==> config.mk <==
export PLATFORM = ihp-sg13g2
export DESIGN_NAME = alu_op_sequencer_flat
export DESIGN_NICKNAME = d
export VERILOG_FILES = /design/src/rtl/alu_pkg.sv /design/src/rtl/alu_op_sequencer_if.sv /design/src/rtl/button_debouncer.sv /design/src/rtl/alu_op_sequencer.sv /design/src/flat_wrapper.sv
export SDC_FILE = /design/constraint.sdc
export NUM_CORES = 1
export LEC_CHECK = 0
export ABC_AREA = 1
export BUFFER_PORTS_ARGS = -buffer_cell sg13g2_buf_4
export CAP_MARGIN = 20
export CORE_ASPECT_RATIO = 0.75
export CORE_MARGIN = 20
export CORE_UTILIZATION = 30
export DETAILED_ROUTE_END_ITERATION = 10
export PLACE_DENSITY = 0.59
export SLEW_MARGIN = 10
export SYNTH_ARGS = -nofsm -noshare
export SYNTH_HDL_FRONTEND = slang
export SYNTH_SLANG_ARGS = --single-unit
export TNS_END_PERCENT = 20
==> constraint.sdc <==
create_clock -name clk -period 0.8 [get_ports clk]
set_input_delay 0.04 -clock clk [delete_from_list [all_inputs] [get_ports clk]]
set_output_delay 0.04 -clock clk [all_outputs]
set_load 0.01 [all_outputs]
==> src/rtl/alu_pkg.sv <==
// rtl/alu_pkg.sv - shared types and opcode constants for the ALU op sequencer
package alu_pkg;

    typedef enum logic [1:0] {
        IDLE    = 2'd0,
        WAIT    = 2'd1,
        CAPTURE = 2'd2
    } alu_seq_state_t;

    localparam int DEFAULT_NUM_OPS = 10;

    localparam logic [3:0] OP_ADD = 4'd0;
    localparam logic [3:0] OP_SUB = 4'd1;
    localparam logic [3:0] OP_AND = 4'd2;
    localparam logic [3:0] OP_OR  = 4'd3;
    localparam logic [3:0] OP_XOR = 4'd4;
    localparam logic [3:0] OP_NOT = 4'd5;
    localparam logic [3:0] OP_SHL = 4'd6;
    localparam logic [3:0] OP_SHR = 4'd7;
    localparam logic [3:0] OP_INC = 4'd8;
    localparam logic [3:0] OP_DEC = 4'd9;

endpackage

==> src/rtl/alu_op_sequencer_if.sv <==
// rtl/alu_op_sequencer_if.sv - board/ALU side signal bundle of the op sequencer
interface alu_op_sequencer_if #(
    parameter int DATA_WIDTH   = 8,
    parameter int OPCODE_WIDTH = 4
);
    logic                    button;
    logic                    load_en;
    logic [OPCODE_WIDTH-1:0] load_op;
    logic [DATA_WIDTH-1:0]   alu_ans;
    logic [OPCODE_WIDTH-1:0] opcode;
    logic [DATA_WIDTH-1:0]   result;
    logic                    result_valid;
    logic                    busy;
    logic                    load_err;

    modport master (
        output button, load_en, load_op, alu_ans,
        input  opcode, result, result_valid, busy, load_err
    );

    modport slave (
        input  button, load_en, load_op, alu_ans,
        output opcode, result, result_valid, busy, load_err
    );
endinterface

==> src/rtl/button_debouncer.sv <==
// rtl/button_debouncer.sv - two-flop synchroniser, stability counter and press edge detect
module button_debouncer #(
    parameter int DEBOUNCE_CYCLES = 16
) (
    input  logic clk,
    input  logic reset,
    input  logic btn_raw,
    output logic btn_stable,
    output logic btn_press
);
    localparam int CW = $clog2(DEBOUNCE_CYCLES + 1);
    localparam logic [CW-1:0] CNT_LAST = CW'(DEBOUNCE_CYCLES - 1);

    logic          sync1_q;
    logic          btn_s_q;
    logic          stable_q, stable_d;
    logic          stable_dly_q;
    logic [CW-1:0] cnt_q, cnt_d;

    always_ff @(posedge clk or posedge reset) begin
        if (reset) begin
            sync1_q      <= 1'b0;
            btn_s_q      <= 1'b0;
            stable_q     <= 1'b0;
            stable_dly_q <= 1'b0;
            cnt_q        <= '0;
        end else begin
            sync1_q      <= btn_raw;
            btn_s_q      <= sync1_q;
            stable_q     <= stable_d;
            stable_dly_q <= stable_q;
            cnt_q        <= cnt_d;
        end
    end

    // Any cycle where the synced level agrees with the accepted one restarts the count.
    always_comb begin
        stable_d = stable_q;
        cnt_d    = '0;
        if (btn_s_q != stable_q) begin
            if (cnt_q == CNT_LAST) begin
                stable_d = btn_s_q;
            end else begin
                cnt_d = cnt_q + 1'b1;
            end
        end
    end

    assign btn_stable = stable_q;
    assign btn_press  = stable_q & ~stable_dly_q;
endmodule

==> src/rtl/alu_op_sequencer.sv <==
// rtl/alu_op_sequencer.sv - steps/loads the ALU opcode, waits out ALU latency, captures the answer
module alu_op_sequencer
    import alu_pkg::*;
#(
    parameter int DATA_WIDTH      = 8,
    parameter int OPCODE_WIDTH    = 4,
    parameter int NUM_OPS         = DEFAULT_NUM_OPS,
    parameter int DEBOUNCE_CYCLES = 16,
    parameter int ALU_LATENCY     = 1
) (
    input  logic clk,
    input  logic reset,
    alu_op_sequencer_if.slave bus
);
    localparam int WW = $clog2(ALU_LATENCY + 1);
    localparam logic [WW-1:0]         WCNT_INIT = WW'(ALU_LATENCY - 1);
    localparam logic [OPCODE_WIDTH:0] NUM_OPS_X = (OPCODE_WIDTH + 1)'(NUM_OPS);
    localparam logic [OPCODE_WIDTH-1:0] LAST_OP = OPCODE_WIDTH'(NUM_OPS - 1);

    alu_seq_state_t          state_q, state_d;
    logic [OPCODE_WIDTH-1:0] opcode_q, opcode_d;
    logic [WW-1:0]           wcnt_q, wcnt_d;
    logic [DATA_WIDTH-1:0]   result_q, result_d;
    logic                    result_valid_q, result_valid_d;
    logic                    load_err_q, load_err_d;
    logic                    btn_stable, btn_press, press;

    button_debouncer #(
        .DEBOUNCE_CYCLES(DEBOUNCE_CYCLES)
    ) u_deb (
        .clk       (clk),
        .reset     (reset),
        .btn_raw   (bus.button),
        .btn_stable(btn_stable),
        .btn_press (btn_press)
    );

    assign press = btn_press & btn_stable;

    always_ff @(posedge clk or posedge reset) begin
        if (reset) begin
            state_q        <= IDLE;
            opcode_q       <= '0;
            wcnt_q         <= '0;
            result_q       <= '0;
            result_valid_q <= 1'b0;
            load_err_q     <= 1'b0;
        end else begin
            state_q        <= state_d;
            opcode_q       <= opcode_d;
            wcnt_q         <= wcnt_d;
            result_q       <= result_d;
            result_valid_q <= result_valid_d;
            load_err_q     <= load_err_d;
        end
    end

    // A load request always shadows a same-cycle press, even when the load is rejected.
    always_comb begin
        state_d        = state_q;
        opcode_d       = opcode_q;
        wcnt_d         = wcnt_q;
        result_d       = result_q;
        result_valid_d = 1'b0;
        load_err_d     = 1'b0;
        case (state_q)
            IDLE: begin
                if (bus.load_en) begin
                    if ({1'b0, bus.load_op} < NUM_OPS_X) begin
                        opcode_d = bus.load_op;
                        wcnt_d   = WCNT_INIT;
                        state_d  = WAIT;
                    end else begin
                        load_err_d = 1'b1;
                    end
                end else if (press) begin
                    opcode_d = (opcode_q == LAST_OP) ? '0 : opcode_q + 1'b1;
                    wcnt_d   = WCNT_INIT;
                    state_d  = WAIT;
                end
            end
            WAIT: begin
                if (wcnt_q == '0) begin
                    state_d = CAPTURE;
                end else begin
                    wcnt_d = wcnt_q - 1'b1;
                end
            end
            CAPTURE: begin
                result_d       = bus.alu_ans;
                result_valid_d = 1'b1;
                state_d        = IDLE;
            end
            default: state_d = IDLE;
        endcase
    end

    assign bus.opcode       = opcode_q;
    assign bus.result       = result_q;
    assign bus.result_valid = result_valid_q;
    assign bus.load_err     = load_err_q;
    assign bus.busy         = (state_q == WAIT) || (state_q == CAPTURE);
endmodule

==> src/flat_wrapper.sv <==
// flat-port wrapper written by rule: the top's interface ports become plain ports
module alu_op_sequencer_flat import alu_pkg::*;
#(
    parameter int DATA_WIDTH      = 8,
    parameter int OPCODE_WIDTH    = 4,
    parameter int NUM_OPS         = DEFAULT_NUM_OPS,
    parameter int DEBOUNCE_CYCLES = 16,
    parameter int ALU_LATENCY     = 1
)
  (clk, reset, bus_button, bus_load_en, bus_load_op, bus_alu_ans, bus_opcode, bus_result, bus_result_valid, bus_busy, bus_load_err);
  alu_op_sequencer_if #(.DATA_WIDTH(DATA_WIDTH), .OPCODE_WIDTH(OPCODE_WIDTH)) bus_i ();
  input  logic clk;
  input  logic reset;
  input wire logic [$bits(bus_i.button)-1:0] bus_button;
  input wire logic [$bits(bus_i.load_en)-1:0] bus_load_en;
  input wire logic [$bits(bus_i.load_op)-1:0] bus_load_op;
  input wire logic [$bits(bus_i.alu_ans)-1:0] bus_alu_ans;
  output wire logic [$bits(bus_i.opcode)-1:0] bus_opcode;
  output wire logic [$bits(bus_i.result)-1:0] bus_result;
  output wire logic [$bits(bus_i.result_valid)-1:0] bus_result_valid;
  output wire logic [$bits(bus_i.busy)-1:0] bus_busy;
  output wire logic [$bits(bus_i.load_err)-1:0] bus_load_err;
  assign bus_i.button = bus_button;
  assign bus_i.load_en = bus_load_en;
  assign bus_i.load_op = bus_load_op;
  assign bus_i.alu_ans = bus_alu_ans;
  assign bus_opcode = bus_i.opcode;
  assign bus_result = bus_i.result;
  assign bus_result_valid = bus_i.result_valid;
  assign bus_busy = bus_i.busy;
  assign bus_load_err = bus_i.load_err;
  alu_op_sequencer #(.DATA_WIDTH(DATA_WIDTH), .OPCODE_WIDTH(OPCODE_WIDTH), .NUM_OPS(NUM_OPS), .DEBOUNCE_CYCLES(DEBOUNCE_CYCLES), .ALU_LATENCY(ALU_LATENCY)) u_core (.clk(clk), .reset(reset), .bus(bus_i));
endmodule
==> flow_summary.ini, run 1 <==
[sta]
hold_viol = 0
post-route-worst-setup-slack_ns = 0.04875
max_freq_ghz = 1.331
drv_slew = 0
tightest_slew_ns = 0.1743
min_period_over_period_pct = 93.91
setup_violations = 0
drv_fanout = 0
slew_headroom_pct = 93.05
period_needed_ns = 0.7512
fin_worst_skew_ns = 0.006395
tns_ns = 0
rsz0062_at_grt = yes
hold_slack_ns = 0.02561

[synthesis]
yosysWarnings = 1
synth_cells = 107
yosysTopAreaCellShare_pct = 61.98
ys_types = 20
synth_nets = 123
syn_avg_cell_area_um2 = 18.47
yosys.area.top_type = dfrbpq_1
ys_ff_latch = 25
syn_area_um2 = 1976
yosysSeqAreaShare_pct = 61.98
synth_area_leaders = dfrbpq_1, nand2_1, mux2_1, nor2_1, inv_1

[route]
vias_per_cell = 5.363
wl_per_cell_um = 23.30
vias = 842
drc = 0
finalWirelength_mm = 3.658
drt-metal2-wl_mm = 1.672
route.metal3.wl_mm = 1.977
dr_wl_metal4_um = 7
dr.pass1.iters = 4
ant_nets = 0
drt_iter0_markers = 30

[layout]
diodes = 0
design_area_um2 = 2640
area_delta_synth_final_pct = 33.61
fill_cells = 381
finalNetCount = 172
multi_input_area_um2 = 669.5
drive_gt1_share_pct = 38.22
final_common_cell = buf_4
layout_common_cells = buf_4, nand2_1, dfrbpq_1, inv_1
seq_area_um2 = 1237

[job]
maxCapViolCount = 0

[clock_network]
cts_max_level = 2
cts.clk_slew.worst_paths_ns = 0.05
clk-insertion-delay-late_ns = 0.20
clkSinkCount = 25
clockBufferDepth = 2
root_buffer = buf_4
cts_tree = done
cts-buffers-inserted = 5

[floorplanning]
initial_core_util_pct = 33.02
die_w_um = 133.7
die_h_um = 110.3
core_um2 = 5984
num_tap_cells = 0
dieArea_um2 = 14750
rows = 17
ios = 31

[global_route]
grt_pass1_wl_mm = 6.012
grt_pass1_vias = 982
grt_usage_pct = 3.791
grt_max_degree = 9
antenna_found_initial = 0
grt-ovfl-total = 0

[placement]
placed_cell_area_um2 = 2478
gp_congestion = 0.5585
dp_hpwl_mm = 2.794
portBuffers = 30
pre_cts_ws_ns = 0.03398

[status]
status = finished clean

[setup_path]
critPathKind = reg2reg
critPathMaxFanout = 7
required_ns = 0.88
crit_arrival_ns = 0.83
cp-start-kind = flip-flop
crit_path_end_kind = flip-flop

[power]
ir_drop_v = 0.006242
p_leak_nw = 222.9
power_switching_share_pct = 19.94
pwr-share-clk_pct = 15.8
seqPwrFrac_pct = 64.4
power_frac_comb_pct = 19.8
p_per_area_nw_per_um2 = 1238
intPower_w = 0.002616
p_sw_w = 0.0006516

[worst_hold_path]
hold_class = in2reg
[worst paths after layout]
| kind | cells after the start | startpoint | slack, ns | end |
|---|---|---|---|---|
| hold / removal | 3 | bus_load_op[3] | 0.03 | u_core.bus.load_err |
| setup reg to reg | 5 | u_core.state_q[1] | 0.05 | u_core.bus.opcode[0] |
| hold reg to reg | 0 | u_core.u_deb.sync1_q | 0.20 | u_core.u_deb.btn_s_q |
| max in group asynchronous | 3 | reset | 0.40 | u_core.bus.load_err |
| setup / recovery | 5 | u_core.state_q[1] | 0.05 | u_core.bus.opcode[0] |
| min in group asynchronous | 2 | reset | 0.18 | u_core.u_deb.cnt_q[3] |
[synth_stat cells]
library cell / instances
nand2b_1: 1
nor2b_2: 1
nand3_1: 6
nor3_1: 2
inv_2: 2
nor2b_1: 1
nor3_2: 1
nor2_2: 1
inv_4: 1
nand2_2: 3
o21ai_1: 3
nand2_1: 21
nor2_1: 10
mux2_1: 8
a21oi_1: 4
nand4_1: 1
inv_1: 12
xor2_1: 3
dfrbpq_1: 25
buf_2: 1
[final cells by class]
class,instances,share of cell area [%]
timing repair buffer,43,20.89
inverter,15,3.505
multi-input combinational,66,25.36
clock buffer,5,2.749
clock inverter,3,0.6186
sequential,25,46.87
[through the flow]
step / power (W) / std cells / utilization, %
2_1_floorplan: 0.002367 / 107 / -
5_1_grt: 0.003420 / 157 / 44.12
3_5_place_dp: 0.002747 / 145 / 41.42
6_report: 0.003268 / 157 / 44.12
3_3_place_gp: 0.002734 / 145 / 41.42
4_1_cts: 0.003266 / 154 / 43.18
[power groups by stage]
stage / logic, W / registers, W / clock network (W)
final: 0.000648 / 0.00210 / 0.000517
after global routing: 0.000714 / 0.00213 / 0.000576
after detailed placement: 0.000647 / 0.00210 / 0
after global placement: 0.000633 / 0.00210 / 0
after CTS: 0.000644 / 0.00209 / 0.000531
after floorplan: 0.000250 / 0.00212 / 0
[worst max-delay path, stage by stage (launching register included)]
cell	delay (ns)
dfrbpq_2	0.21
nor2_1	0.07
nand3_1	0.12
nand2_2	0.10
buf_1	0.09
o21ai_1	0.05
[state kept, by name, indices dropped and copies added, names as in the netlist, 2 cells and up]
| name | flops |
|---|---|
| u_core.bus.opcode | 4 |
| u_core.bus.result | 8 |
| u_core.state_q | 2 |
| u_core.u_deb.cnt_q | 5 |
[layer usage]
| metal | track usage, % | up-vias | share of wire [%] |
|---|---|---|---|
| Metal1 | - | 456 | - |
| Metal2 | 8.408 | 382 | 46 |
| Metal3 | 6.904 | 4 | 54 |
| Metal4 | 0 | 0 | 0.19 |
| Metal5 | 0 | - | 0 |
[what timing repair did]
action / 4_1_cts / 5_1_grt
hold buffers: 1 / 0
setup buffers: 0 / 3
gates resized for setup: 0 / 13
endpoints found under the hold margin: 1 / 0
setup endpoints to repair: 0 / 18
[kinds of logic (layout without fill, tap and decap cells)]
| logic type | Yosys count | after routing | synth area share (%) |
|---|---|---|---|
| and+or+nand+nor | 48 | 48 | 20.20 |
| DFF | 25 | 25 | 61.98 |
| buffers and inverters | 16 | 66 | 5.051 |
| muxes | 8 | 8 | 7.346 |
| AOI/OAI and AO/OA | 7 | 7 | 3.214 |
| xor gates and xnor gates | 3 | 3 | 2.204 |
Note: power is estimated with default switching activity, not from simulation.
==> run 2, diff against run 1 <==
- PLACE_DENSITY: 0.59 -> 0.57
- clock period: 0.8 -> 0.9 ns (I/O delays scaled with it)
==> flow_summary.ini, run 2 (synthesized netlist as in run 1, its figures left out) <==
[worst_hold_path]
hold_path_end = u_core.bus.load_err
hold_class = in2reg
min_from = bus_load_op[3]
hold_depth = 3

[setup_path]
path_cells = nand2_1 -> nand2b_1 -> buf_4
cp-start-kind = flip-flop
worstRegToRegCells = 6
crit_cells = 3
crit_arrival_ns = 0.76
critPathMaxFanout = 4
critPathMaxStageDelay_ns = 0.23
crit_path_end_kind = output port
rrSetupSlack_ns = 0.1
required_ns = 0.85
critPathKind = reg2out
crit_family = simple AND/OR/NAND/NOR gates
rr_endpoint = u_core.bus.opcode[2]
cpMaxStageDelayCell = dfrbpq_1
r2r_start = u_core.u_deb.btn_stable
crit_buf_inv = 1

[sta]
max_freq_ghz = 1.245
tns_ns = 0
fin_worst_skew_ns = 0.003411
drv_fanout = 0
hold_viol = 0
post-route-worst-setup-slack_ns = 0.09703
setup_violations = 0
drv_slew = 0
slew_headroom_pct = 93.33
min_period_over_period_pct = 89.22
hold_slack_ns = 0.03805
tightest_slew_ns = 0.1673
period_needed_ns = 0.8030
rsz0062_at_grt = no

[placement]
pre_cts_ws_ns = 0.09442
dp_hpwl_mm = 2.745
portBuffers = 30
gp_congestion = 0.5370

[floorplanning]
num_tap_cells = 0
core_um2 = 5984
initial_core_util_pct = 33.02
dieArea_um2 = 14750
die_w_um = 133.7
die_h_um = 110.3
rows = 17
ios = 31

[clock_network]
clkSinkCount = 25
cts_tree = done
cts.clk_slew.worst_paths_ns = 0.05
root_buffer = buf_4
clk-insertion-delay-late_ns = 0.19
clockBufferDepth = 2
cts_max_level = 2
cts-buffers-inserted = 5
post_cts_resized = 0

[route]
dr_wl_metal4_um = 6
wl_per_cell_um = 22.62
route.metal3.wl_mm = 1.597
ant_nets = 0
vias = 792
drt_iter0_markers = 4
finalWirelength_mm = 3.371
dr.pass1.iters = 3
vias_per_cell = 5.315
drc = 0
drt-metal2-wl_mm = 1.767

[job]
maxCapViolCount = 0

[global_route]
grt_usage_pct = 3.391
grt_pass1_wl_mm = 5.493
grt_pass1_vias = 862
grt_max_degree = 9
antenna_found_initial = 0
grt-ovfl-total = 0

[layout]
finalNetCount = 164
diodes = 0
layout_common_cells = buf_4, dfrbpq_1, nand2_1, inv_1, nor2_1
largest_register_ffs = 8
final_util_pct = 42.72
drive_gt1_share_pct = 31.54
final_common_cell = buf_4
area_delta_synth_final_pct = 29.38

[power]
ir_drop_v = 0.007421
p_leak_nw = 229.7
p_per_area_nw_per_um2 = 1122

[status]
status = finished clean
[run 2: cell count changes in the layout (fill, tap and decap cells not counted), sizes merged]
cell	previous run	this run
buf	47	39
[run 2: worst max-delay path by stage]
| stage | end | start |
|---|---|---|
| detailed placement | u_core.bus.opcode[1] | u_core.u_deb.btn_stable |
| CTS | bus_busy | u_core.state_q[1] |
| finish | bus_busy | u_core.state_q[1] |
| global placement | u_core.bus.opcode[3] | u_core.u_deb.btn_stable |
| global route | u_core.bus.opcode[2] | u_core.u_deb.btn_stable |
| floorplan | u_core.bus.opcode[3] | u_core.u_deb.btn_stable |
[run 2: worst register-to-register path: cells and delay by family, from the launching register on]
family / cells / stage delay [ns]
and+or+nand+nor: 5 / 0.43
buffers and inverters: 1 / 0.04
DFF: 1 / 0.22
[run 2: through the flow]
stage               power, W  area [um2]  cells
floorplan           0.002104        1976    107
global placement    0.002437        2451    140
detailed placement  0.002446        2451    140
CTS                 0.002899        2556    149
global route        0.002999        2556    149
finish              0.002869        2556    149
[run 2: metal layers]
metal   GRT usage [%]  part of all wire, %  vias up
Metal1              -                    -      440
Metal2          8.217                   52      350
Metal3          5.644                   47        2
Metal4              0                 0.18        0
Metal5              0                    0        -
[run 2: repair_timing]
item | 4_1_cts | 5_1_grt
hold buffers | 1 | 0
setup buffers | 0 | 0
hold endpoints to repair | 1 | 0
endpoints found under the setup margin | 0 | 2
[run 2: layout make-up]
class / count / area [um2]
Fill cell: 371 / 3427
Sequential cell: 25 / 1225
Multi-Input combinational cell: 66 / 651.4
Timing Repair Buffer: 35 / 500.8
Inverter: 15 / 90.72
Clock buffer: 5 / 72.58
Clock inverter: 3 / 16.33
[run 2: report_power, final]
group	total [W]	switching [W]	internal, W
clock	0.000453	0.000237	0.000215
combinational	0.000556	0.000210	0.000345
sequential	0.00186	0.000114	0.00175
==> run 3, diff against run 2 <==
- CTS_CLUSTER_DIAMETER: not set -> 120
- PLACE_DENSITY: 0.57 -> 0.54
- SETUP_SLACK_MARGIN: not set -> 0.5
==> flow_summary.ini, run 3 (synthesized netlist as in run 1, its figures left out) <==
[power]
p_leak_nw = 218.6
ir_drop_v = 0.006004
p_per_area_nw_per_um2 = 1075
p_total_w = 0.002935

[layout]
final_util_pct = 45.63
final_common_cell = buf_4
diodes = 0
area_delta_synth_final_pct = 38.20
fin_cells = 161
layout_common_cells = buf_4, nand2_1, dfrbpq_1, inv_1, buf_1
drive_gt1_share_pct = 41.61
largest_register_ffs = 8
finalNetCount = 176

[placement]
gp_congestion = 0.4964
portBuffers = 30
dpl.cell_count = 140
dp_hpwl_mm = 2.657

[route]
vias_per_cell = 5.205
ant_nets = 0
dr_wl_metal4_um = 5
drt-metal2-wl_mm = 1.930
drt_iter0_markers = 16
drc = 0
wl_per_cell_um = 22.10
vias = 838
finalWirelength_mm = 3.558
dr.pass1.iters = 4
route.metal3.wl_mm = 1.622

[setup_path]
cpMaxStageDelayCell = dfrbpq_2
r2r_start = u_core.u_deb.btn_stable
critPathMaxFanout = 3
cp-startpoint = u_core.u_deb.btn_stable
crit_path_end_kind = flip-flop
path_cells = buf_2 -> xor2_1 -> buf_1 -> o21ai_1 -> a21oi_1
required_ns = 0.97
cp-start-kind = flip-flop
crit_arrival_ns = 0.86
critPathKind = reg2reg
rrSetupSlack_ns = 0.11
critPathMaxStageDelay_ns = 0.20

[global_route]
antenna_found_initial = 0
use_metal3_pct = 6.080
grt_pass1_wl_mm = 5.493
grt_usage_pct = 3.467
grt_pass1_vias = 890
grt_util_metal2_pct = 7.994
use_metal4_pct = 0
grt_max_degree = 9
grt-ovfl-total = 0
grt_busiest_layer = Metal2

[sta]
period_needed_ns = 0.7851
slew_headroom_pct = 91.22
hold_viol = 0
min_period_over_period_pct = 87.24
tightest_slew_ns = 0.2202
max_freq_ghz = 1.274
drv_slew = 0
fin_worst_skew_ns = 0.002472
tns_ns = 0
rsz0062_at_grt = yes
drv_fanout = 0
setup_violations = 0

[job]
maxCapViolCount = 0

[status]
status = finished clean

[worst_hold_path]
hold_class = in2reg
min_from = bus_load_op[3]

[clock_network]
clockBufferDepth = 2
clkSinkCount = 25
clk-insertion-delay-late_ns = 0.19
root_buffer = buf_4
cts_max_level = 2
cts.clk_slew.worst_paths_ns = 0.05
cts_tree = done
cts-buffers-inserted = 5

[floorplanning]
core_um2 = 5984
die_w_um = 133.7
initial_core_util_pct = 33.02
rows = 17
ios = 31
num_tap_cells = 0
die_h_um = 110.3
dieArea_um2 = 14750
## run 3: critical path: cells and delay by family, from the launching register on
kind,cells,cell delay [ns]
flip-flops,1,0.20
XOR/XNOR,1,0.16
buffers and inverters,2,0.19
AO/OA/AOI/OAI,2,0.11
## run 3: worst paths after layout
kind	endpoint	cells past startpoint
max	u_core.u_deb.cnt_q[1]	5
min	u_core.bus.load_err	3
max reg2reg	u_core.u_deb.cnt_q[1]	5
min reg2reg	u_core.u_deb.btn_s_q	0
max in group asynchronous	u_core.bus.opcode[1]	3
min in group asynchronous	u_core.bus.result[7]	2
## run 3: what timing repair did
action / CTS / global route
pin swaps: 4 / 4
hold endpoints to repair: 1 / 0
setup endpoints to repair: 53 / 60
setup buffers: 6 / 6
hold buffers: 1 / 0
gates resized for setup: 9 / 9
## run 3: final cells by class
type | instances | area (um2)
fillers | 372 | 3253
flip-flops and latches | 25 | 1241
multi-input cells | 66 | 689.5
repair buffers | 47 | 618.7
inverters | 15 | 92.53
clock buffers | 5 | 72.58
clock inverters | 3 | 16.33
## run 3: power by group
part	total (W)	internal [W]	switching, W
logic	0.000617	0.000387	0.000230
registers	0.00187	0.00176	0.000104
clock network	0.000452	0.000215	0.000236
## run 3: per-layer routing
layer   part of all wire [%]  vias up
Metal5                     0        -
Metal4                  0.14        0
Metal3                    46        2
Metal2                    54      370
Metal1                     -      466
## run 3: per-stage QoR
stage	hold slack, ns	setup WS, ns	area (um2)
after floorplan	0.07723	0.2172	2005
after global routing	0.02600	0.07384	2731
after detailed placement	0.1380	0.08434	2446
after CTS	0.03344	0.1464	2624
final	0.03862	0.1149	2731
after global placement	0.1378	0.1220	2446
